File: config.mk
export PLATFORM = ihp-sg13g2
export DESIGN_NAME = mem_port_arbiter_flat
export DESIGN_NICKNAME = d
export VERILOG_FILES = /design/src/rtl/mem_port_arbiter_if.sv /design/src/rtl/mem_port_arbiter.sv /design/src/flat_wrapper.sv
export SDC_FILE = /design/constraint.sdc
export NUM_CORES = 1
export LEC_CHECK = 0
export BUFFER_PORTS_ARGS = -buffer_cell sg13g2_buf_2
export CORE_UTILIZATION = 30
export DETAILED_ROUTE_END_ITERATION = 8
export PLACE_DENSITY_LB_ADDON = 0.3
export SLEW_MARGIN = 15
export SYNTH_ARGS = -nofsm -noshare
export SYNTH_HDL_FRONTEND = slang
export SYNTH_SLANG_ARGS = --single-unit
File: constraint.sdc
create_clock -name clk -period 1.8 [get_ports clk]
set_input_delay 0.09 -clock clk [delete_from_list [all_inputs] [get_ports clk]]
set_output_delay 0.09 -clock clk [all_outputs]
set_load 0.05 [all_outputs]
File: src/rtl/mem_port_arbiter_if.sv
// mem_port_arbiter_if: core, loader and memory signals shared by the arbiter and its environment
interface mem_port_arbiter_if #(parameter int ADDR_W = 32, parameter int DATA_W = 32);
  logic              cpu_rd, cpu_wr, cpu_stall;
  logic [ADDR_W-1:0] cpu_addr;
  logic [DATA_W-1:0] cpu_wdata, cpu_rdata;
  logic              ldr_req, ldr_we, ldr_done;
  logic [ADDR_W-1:0] ldr_addr;
  logic [DATA_W-1:0] ldr_wdata, ldr_rdata;
  logic              mem_rd, mem_wr;
  logic [ADDR_W-1:0] mem_addr;
  logic [DATA_W-1:0] mem_wdata, mem_rdata;
  modport master (
    output cpu_rd, cpu_wr, cpu_addr, cpu_wdata, ldr_req, ldr_we, ldr_addr, ldr_wdata, mem_rdata,
    input  cpu_rdata, cpu_stall, ldr_rdata, ldr_done, mem_addr, mem_wdata, mem_rd, mem_wr
  );
  modport slave (
    input  cpu_rd, cpu_wr, cpu_addr, cpu_wdata, ldr_req, ldr_we, ldr_addr, ldr_wdata, mem_rdata,
    output cpu_rdata, cpu_stall, ldr_rdata, ldr_done, mem_addr, mem_wdata, mem_rd, mem_wr
  );
endinterface

File: src/rtl/mem_port_arbiter.sv
// mem_port_arbiter: serialises core and loader accesses to a fixed-latency unified memory.
// Define MEM_ARB_STARVE_GUARD_EN to force a loader grant after STARVE_LIM contended core grants.
module mem_port_arbiter #(
  parameter int ADDR_W     = 32,
  parameter int DATA_W     = 32,
  parameter int MEM_LAT    = 2,
  parameter int STARVE_LIM = 4
) (
  input logic clk,
  input logic rst_n,
  mem_port_arbiter_if.slave bus
);
  localparam int CW = $clog2(MEM_LAT + 1);
  typedef enum logic [1:0] {IDLE, BUSY, DONE} state_t;
  state_t            state_q, state_d;
  logic              owner_q, wr_q, cpu_req, grant, grant_ldr, last;
  logic [CW-1:0]     cnt_q;
  logic [ADDR_W-1:0] addr_q;
  logic [DATA_W-1:0] wdata_q, cpu_rdata_q, ldr_rdata_q;
  if (MEM_LAT < 1 || STARVE_LIM < 1) begin : g_bad_param
    $error("mem_port_arbiter: MEM_LAT and STARVE_LIM must be >= 1");
  end
`ifdef MEM_ARB_STARVE_GUARD_EN
  localparam int SW = $clog2(STARVE_LIM + 1);
  logic [SW-1:0] starve_q;
  assign grant_ldr = bus.ldr_req & (~cpu_req | (starve_q == SW'(STARVE_LIM)));
  // only core grants won over a waiting loader count towards starvation
  always_ff @(posedge clk or negedge rst_n)
    if (!rst_n) starve_q <= '0;
    else if (state_q == IDLE)
      starve_q <= (!bus.ldr_req || grant_ldr) ? '0 : cpu_req ? starve_q + 1'b1 : starve_q;
`else
  assign grant_ldr = bus.ldr_req & ~cpu_req;
`endif
  always_comb begin
    cpu_req = bus.cpu_rd | bus.cpu_wr;
    grant   = (state_q == IDLE) & (cpu_req | bus.ldr_req);
    last    = (state_q == BUSY) & (cnt_q == '0);
    state_d = state_q == IDLE ? (grant ? BUSY : IDLE) :
              state_q == BUSY ? (last ? DONE : BUSY) : IDLE;
  end
  always_ff @(posedge clk or negedge rst_n)
    if (!rst_n) state_q <= IDLE;
    else state_q <= state_d;
  always_ff @(posedge clk or negedge rst_n)
    if (!rst_n) begin
      owner_q     <= 1'b0;
      wr_q        <= 1'b0;
      cnt_q       <= '0;
      addr_q      <= '0;
      wdata_q     <= '0;
      cpu_rdata_q <= '0;
      ldr_rdata_q <= '0;
    end else begin
      if (grant) begin
        owner_q <= grant_ldr;
        wr_q    <= grant_ldr ? bus.ldr_we : bus.cpu_wr;
        addr_q  <= grant_ldr ? bus.ldr_addr : bus.cpu_addr;
        wdata_q <= grant_ldr ? bus.ldr_wdata : bus.cpu_wdata;
        cnt_q   <= CW'(MEM_LAT - 1);
      end else if (state_q == BUSY && !last) cnt_q <= cnt_q - 1'b1;
      if (last && !wr_q && owner_q) ldr_rdata_q <= bus.mem_rdata;
      if (last && !wr_q && !owner_q) cpu_rdata_q <= bus.mem_rdata;
    end
  assign bus.mem_rd    = (state_q == BUSY) & ~wr_q;
  assign bus.mem_wr    = (state_q == BUSY) & wr_q;
  assign bus.mem_addr  = addr_q;
  assign bus.mem_wdata = wdata_q;
  assign bus.cpu_rdata = cpu_rdata_q;
  assign bus.ldr_rdata = ldr_rdata_q;
  assign bus.ldr_done  = (state_q == DONE) & owner_q;
  assign bus.cpu_stall = cpu_req & ~((state_q == DONE) & ~owner_q);
endmodule

File: src/flat_wrapper.sv
// flat-port wrapper written by rule: the top's interface ports become plain ports
module mem_port_arbiter_flat 
#(
  parameter int ADDR_W     = 32,
  parameter int DATA_W     = 32,
  parameter int MEM_LAT    = 2,
  parameter int STARVE_LIM = 4
)
  (clk, rst_n, bus_cpu_rd, bus_cpu_wr, bus_cpu_addr, bus_cpu_wdata, bus_ldr_req, bus_ldr_we, bus_ldr_addr, bus_ldr_wdata, bus_mem_rdata, bus_cpu_rdata, bus_cpu_stall, bus_ldr_rdata, bus_ldr_done, bus_mem_addr, bus_mem_wdata, bus_mem_rd, bus_mem_wr);
  mem_port_arbiter_if #(.ADDR_W(ADDR_W), .DATA_W(DATA_W)) bus_i ();
  input logic clk;
  input logic rst_n;
  input wire logic [$bits(bus_i.cpu_rd)-1:0] bus_cpu_rd;
  input wire logic [$bits(bus_i.cpu_wr)-1:0] bus_cpu_wr;
  input wire logic [$bits(bus_i.cpu_addr)-1:0] bus_cpu_addr;
  input wire logic [$bits(bus_i.cpu_wdata)-1:0] bus_cpu_wdata;
  input wire logic [$bits(bus_i.ldr_req)-1:0] bus_ldr_req;
  input wire logic [$bits(bus_i.ldr_we)-1:0] bus_ldr_we;
  input wire logic [$bits(bus_i.ldr_addr)-1:0] bus_ldr_addr;
  input wire logic [$bits(bus_i.ldr_wdata)-1:0] bus_ldr_wdata;
  input wire logic [$bits(bus_i.mem_rdata)-1:0] bus_mem_rdata;
  output wire logic [$bits(bus_i.cpu_rdata)-1:0] bus_cpu_rdata;
  output wire logic [$bits(bus_i.cpu_stall)-1:0] bus_cpu_stall;
  output wire logic [$bits(bus_i.ldr_rdata)-1:0] bus_ldr_rdata;
  output wire logic [$bits(bus_i.ldr_done)-1:0] bus_ldr_done;
  output wire logic [$bits(bus_i.mem_addr)-1:0] bus_mem_addr;
  output wire logic [$bits(bus_i.mem_wdata)-1:0] bus_mem_wdata;
  output wire logic [$bits(bus_i.mem_rd)-1:0] bus_mem_rd;
  output wire logic [$bits(bus_i.mem_wr)-1:0] bus_mem_wr;
  assign bus_i.cpu_rd = bus_cpu_rd;
  assign bus_i.cpu_wr = bus_cpu_wr;
  assign bus_i.cpu_addr = bus_cpu_addr;
  assign bus_i.cpu_wdata = bus_cpu_wdata;
  assign bus_i.ldr_req = bus_ldr_req;
  assign bus_i.ldr_we = bus_ldr_we;
  assign bus_i.ldr_addr = bus_ldr_addr;
  assign bus_i.ldr_wdata = bus_ldr_wdata;
  assign bus_i.mem_rdata = bus_mem_rdata;
  assign bus_cpu_rdata = bus_i.cpu_rdata;
  assign bus_cpu_stall = bus_i.cpu_stall;
  assign bus_ldr_rdata = bus_i.ldr_rdata;
  assign bus_ldr_done = bus_i.ldr_done;
  assign bus_mem_addr = bus_i.mem_addr;
  assign bus_mem_wdata = bus_i.mem_wdata;
  assign bus_mem_rd = bus_i.mem_rd;
  assign bus_mem_wr = bus_i.mem_wr;
  mem_port_arbiter #(.ADDR_W(ADDR_W), .DATA_W(DATA_W), .MEM_LAT(MEM_LAT), .STARVE_LIM(STARVE_LIM)) u_core (.clk(clk), .rst_n(rst_n), .bus(bus_i));
endmodule
==> results.yml, run 1 <==
clocking:
  cts_tree: "done"
  cts_buffers: 49
  clkLatencyLatePin_ps: 370
  post-cts-setup-buffer-count: 0
  clkTransAtPathRegs_ps: 30
  h-tree-depth: 5
  root_buffer: "buf_8"
  numClockSinks: 134
  clock_path_buffers: 3
grt:
  antenna_found_initial: 0
  grt_overflow_total: 0
  grtUsageTotal_pct: 7.65
  grt_pass1_vias: 6427
  grt_start_max_net_pins: 17
  grt_pass1_wl_mm: 46.9
cells_and_area:
  diodes: 0
  drive_gt1_share_pct: 33.3
  area_growth_pct: 52.7
  fill_cells: 2149
  nets: 1245
  multi_input_area_sq_um: 3910
  finalInstanceArea_sq_um: 17700
  seq_area_sq_um: 6560
worst_setup_path:
  crit_path_top_delay_cell: "dlygate4sd3_1"
  path_cells: "dlygate4sd3_1 -> buf_2 -> nor2_1 -> buf_2 -> buf_1 -> mux2_1 -> dlygate4sd3_1 -> a22oi_1"
  worstSetupPathType: "in2reg"
  crit_start: "bus_cpu_rd"
  required_ps: 2040
  r2r_start: "u_core.state_q[1]"
  critPathMaxStageDelay_ps: 400
  cp-end-kind: "register"
  cp-start-kind: "primary input"
  arrival_ps: 1800
  critPathMaxFanout: 8
routing:
  dr_wl_metal4_um: 147
  wl_per_cell_um: 28.8
  detail-route-antenna-nets: 0
  drt_iter0_markers: 221
  wl_metal2_mm: 15.3
  top_layer_used: "Metal4"
  num_vias: 5598
  drc: 0
  wl_mm: 31.2
  drtPass1Iterations: 4
  avgViaCountPerCell: 5.17
  wl_metal3_mm: 15.8
yosys:
  ys_seq_area_share_pct: 56.6
  ys_seq_elements: 134
  synth_top_area_cell: "dfrbpq_1"
  synthTopCellsByArea: "dfrbpq_1 57%, mux2_1 20%, inv_1 6.2%, a22oi_1 6.1%, nor2b_1 5.2%"
  yosysWarnings: 1
  synth.most_common_cell: "dfrbpq_1"
  yosys.area.top_type_share_pct: 56.6
  yosysUniqueCellTypes: 23
  synth_cells: 592
  synth_common_cells: "134 x dfrbpq_1, 131 x inv_1, 128 x mux2_1"
  avgSynthCellArea_sq_um: 19.6
  synth_ff_type: "dfrbpq_1"
  synth_area_sq_um: 11600
  synthesis.nets: 758
floorplanning:
  coreArea_sq_um: 37800
  start_util_pct: 30.7
  die_area_sq_um: 53600
  num_io_pins: 298
  die_w_um: 232
  dieHeight_um: 232
  rows: 51
  taps: 0
placement:
  dp_hpwl_mm: 23.9
  io_buffers: 297
  gp_congestion: 0.593
  dpl-instance-area_sq_um: 14500
timing:
  period_share_pct: 86.7
  hold_viol: 0
  drv_fanout: 1
  max_freq_ghz: 0.640
  fin_crit_ps: 1560
  worst_clock_skew_ps: 6.53
  drv_slew: 0
  setup_tns_ps: 0
  setup_viol: 0
  worst_pin_slew_ps: 525
  rsz0062_at_grt: "false"
  slew_headroom_pct: 79.1
min_path:
  hold_class: "in2async"
pwr:
  leakagePower_nw: 1420
  vdd_drop_max_uv: 11900
  power-per-cell-area_nw_per_um2: 902
run_status:
  outcome: "complete, but fails checks"
  violations: "max-fanout violations"
run:
  maxCapViolCount: 0
## kinds of logic (layout without fill, tap and decap cells)
group / after synthesis / after routing / synth area share [%]
AOI/OAI and AO/OA: 72 / 72 / 6.68
DFF: 134 / 134 / 56.6
and+or+nand+nor: 88 / 88 / 6.98
muxes: 128 / 128 / 20.0
buffers and inverters: 170 / 661 / 9.65
## power breakdown
group | switching [mW] | internal, mW
Clock | 1.09 | 2.64
Combinational | 3.75 | 1.96
Sequential | 0.508 | 6.01
Total | 5.34 | 10.6
## worst max-delay path: cells and delay by family
kind / cells / cell delay [ps]
buffers and inverters: 5 / 1300
muxes: 1 / 220
and+or+nand+nor: 1 / 110
AOI/OAI and AO/OA: 1 / 80
## cell type report
class / count / share of cell area, %
clock inverters: 6 / 0.185
inverters: 131 / 4.03
multi-input cells: 288 / 22.1
clock buffers: 49 / 8.50
repair buffers: 475 / 28.1
flip-flops and latches: 134 / 37.1
## path summary, 6_finish.rpt
kind	slack, ps	to	depth (start not counted)
max in group asynchronous	1240	u_core.bus.mem_wdata[3]	4
setup / recovery	240	u_core.bus.mem_wdata[17]	8
hold / removal	7	u_core.owner_q	1
setup reg to reg	420	u_core.bus.cpu_rdata[20]	4
min in group clk	10	u_core.bus.mem_addr[29]	4
hold reg to reg	290	u_core.bus.mem_wdata[30]	2
## routing by layer
metal | global-route usage, % | vias up
Metal5 | 0 | -
Metal4 | 0 | 0
Metal3 | 13.9 | 22
Metal2 | 17.0 | 2556
Metal1 | - | 3020
## registers in the layout (all words and copies together), names as in the netlist
register	cells
u_core.bus.mem_wdata	32
u_core.bus.mem_addr	32
u_core.state_q	2
u_core.wr_q	1
u_core.owner_q	1
u_core.bus.cpu_rdata	32
u_core.cnt_q	2
u_core.bus.ldr_rdata	32
## what timing repair did
item	in CTS	in global routing
gates resized for setup	0	0
endpoints found under the hold margin	123	0
hold buffers	100	0
## cells in the final DEF, fill, tap and decap left out
cell type and n:
nor3_1 1, or4_1 1, nor4_2 1, nand2_1 2
nor2b_1 66, a22oi_1 65, buf_16 16, buf_2 303
buf_8 35, mux2_1 128, inv_1 137, nor2_1 7
dlygate4sd3_1 100, a221oi_1 1, o21ai_1 3, buf_4 5
nor4_1 2, buf_1 65, nand2b_1 1, or2_1 3
a21oi_1 3, nand2b_2 1, dfrbpq_1 134, and2_1 3
## through the flow
| step | hold WS, ps | utilization, % | setup WS, ps | cells | power, mW |
|---|---|---|---|---|---|
| after floorplan | 187 | - | 670 | 592 | 10.3 |
| final | 6.85 | 46.9 | 239 | 1083 | 16.0 |
| after global routing | 4.75 | 46.9 | 138 | 1083 | 16.6 |
| after detailed placement | 280 | 38.5 | 402 | 928 | 12.1 |
| after CTS | 0.466 | 46.9 | 284 | 1083 | 16.1 |
| after global placement | 280 | 38.5 | 457 | 928 | 12.1 |
Power figures use the tool's default switching activity.
==> run 2: changes to the inputs <==
--- a/config.mk
+++ b/config.mk
@@ -9,6 +9,7 @@
 export CORE_UTILIZATION = 30
 export DETAILED_ROUTE_END_ITERATION = 8
 export PLACE_DENSITY_LB_ADDON = 0.3
+export REMOVE_ABC_BUFFERS = 1
 export SLEW_MARGIN = 15
 export SYNTH_ARGS = -nofsm -noshare
 export SYNTH_HDL_FRONTEND = slang
==> constraint.sdc (replaced) <==
create_clock -name clk -period 1.8 [get_ports clk]
set_input_delay 0.09 -clock clk [delete_from_list [all_inputs] [get_ports clk]]
set_output_delay 0.09 -clock clk [all_outputs]
set_load 0.005 [all_outputs]
==> results.yml, run 2 (same netlist as run 1, synthesis figures left out) <==
clocking:
  root_buffer: "buf_8"
  h-tree-depth: 5
  cts_buffers: 49
  cts_tree: "done"
  numClockSinks: 134
  clkTransAtPathRegs_ps: 20
  clock_path_buffers: 3
  clkLatencyLatePin_ps: 370
  post-cts-setup-buffer-count: 0
floorplanning:
  start_util_pct: 30.7
  num_io_pins: 298
  die_area_sq_um: 53600
  taps: 0
  rows: 51
  dieHeight_um: 232
  coreArea_sq_um: 37800
  die_w_um: 232
worst_setup_path:
  r2r_slack_ps: 450
  worstSetupPathType: "in2reg"
  r2r_end: "u_core.bus.mem_wdata[0]"
  cp-start-kind: "primary input"
  r2r_start: "u_core.state_q[0]"
  path_cells: "dlygate4sd3_1 -> buf_2 -> nor2_1 -> buf_4 -> buf_2 -> buf_1 -> mux2_1 -> dlygate4sd3_1 -> a22oi_1"
  crit_family: "buffers and inverters"
  required_ps: 2040
  arrival_ps: 1820
  critPathBufInv: 6
  cp-end-kind: "register"
  reg2regPathDepth: 6
  critPathMaxStageDelay_ps: 380
  crit_path_top_delay_cell: "dlygate4sd3_1"
  critPathMaxFanout: 8
pwr:
  leakagePower_nw: 1410
  power-per-cell-area_nw_per_um2: 765
  vdd_drop_max_uv: 9820
routing:
  dr_wl_metal4_um: 213
  wl_metal3_mm: 16.9
  wl_mm: 31.5
  wl_metal2_mm: 14.4
  drc: 0
  drtPass1Iterations: 4
  detail-route-antenna-nets: 0
  drt_iter0_markers: 163
  num_vias: 5648
  wl_per_cell_um: 28.7
  avgViaCountPerCell: 5.16
placement:
  io_buffers: 297
  pre_cts_ws_ps: 417
  dp_hpwl_mm: 24.2
  dpl-instance-area_sq_um: 14500
  gp_congestion: 0.614
timing:
  period_share_pct: 88.2
  drv_slew: 0
  worst_pin_slew_ps: 347
  fin_crit_ps: 1590
  slew_headroom_pct: 86.2
  whs_ps: 12.4
  worst_clock_skew_ps: 4.49
  hold_viol: 0
  setup_viol: 0
  timing.final.ws_setup_ps: 213
  rsz0062_at_grt: "false"
  max_freq_ghz: 0.630
  drv_fanout: 1
grt:
  grt_start_max_net_pins: 17
  grt_pass1_vias: 6417
  grt_overflow_total: 0
  antenna_found_initial: 0
  grtUsageTotal_pct: 7.68
  grt_pass1_wl_mm: 46.6
cells_and_area:
  finish.utilization_pct: 47.2
  seq_area_sq_um: 6560
  nets: 1257
  drive_gt1_share_pct: 32.9
  area_growth_pct: 53.6
  multi_input_area_sq_um: 3910
  fill_cells: 2122
  finalInstanceArea_sq_um: 17800
  diodes: 0
  layout_commonest_cell: "buf_2"
  most-common-layout-cells: "307 x buf_2, 137 x inv_1, 134 x dfrbpq_1"
min_path:
  hold_path.startpoint: "bus_ldr_wdata[18]"
  worstHoldEndpoint: "u_core.bus.mem_wdata[18]"
  hold_class: "in2reg"
  whs_path_depth: 4
run:
  maxCapViolCount: 0
run_status:
  violations: "max-fanout violations"
  outcome: "complete, but fails checks"
[run 2: per-layer routing]
layer / part of all wire, % / vias up / global-route usage [%]
Metal2: 46 / 2574 / 16.2
Metal3: 54 / 32 / 14.6
Metal1: - / 3042 / -
Metal5: 0 / - / 0
Metal4: 0.68 / 0 / 0
[run 2: repair_timing]
action	CTS	global route
hold endpoints to repair	127	0
hold buffers	108	0
resized for setup	0	0
[run 2: worst min-delay path: stages]
cell	delay, ps
buf_2	60
nor2b_1	50
mux2_1	100
a22oi_1	50
[run 2: cell type report]
class / count / area share [%]
Multi-Input combinational cell: 288 / 21.9
Sequential cell: 134 / 36.9
Clock buffer: 49 / 8.45
Clock inverter: 6 / 0.183
Timing Repair Buffer: 487 / 28.6
Inverter: 131 / 4.00
[run 2: how the worst max path moves through the flow]
stage	end	startpoint	cells after the start	slack, ps
floorplan	u_core.bus.mem_wdata[30]	u_core.state_q[0]	3	-1650
global placement	u_core.bus.mem_addr[4]	u_core.state_q[0]	6	490
detailed placement	u_core.bus.mem_wdata[0]	u_core.state_q[0]	6	420
CTS	u_core.bus.mem_wdata[9]	bus_cpu_wr	9	230
global route	u_core.bus.mem_addr[26]	bus_cpu_wr	9	90
finish	u_core.bus.mem_addr[26]	bus_cpu_wr	9	210
[run 2: through the flow]
step / setup TNS [ps] / cells / power, mW
final: 0 / 1095 / 13.6
after global routing: 0 / 1095 / 14.3
after CTS: 0 / 1095 / 13.7
after detailed placement: 0 / 932 / 9.80
after global placement: 0 / 932 / 9.78
after floorplan: -105460 / 553 / 7.94
[run 2: power breakdown]
group / switching [mW] / internal [mW]
clock network: 1.08 / 2.64
logic: 1.49 / 1.90
registers: 0.512 / 6.01
total: 3.08 / 10.5
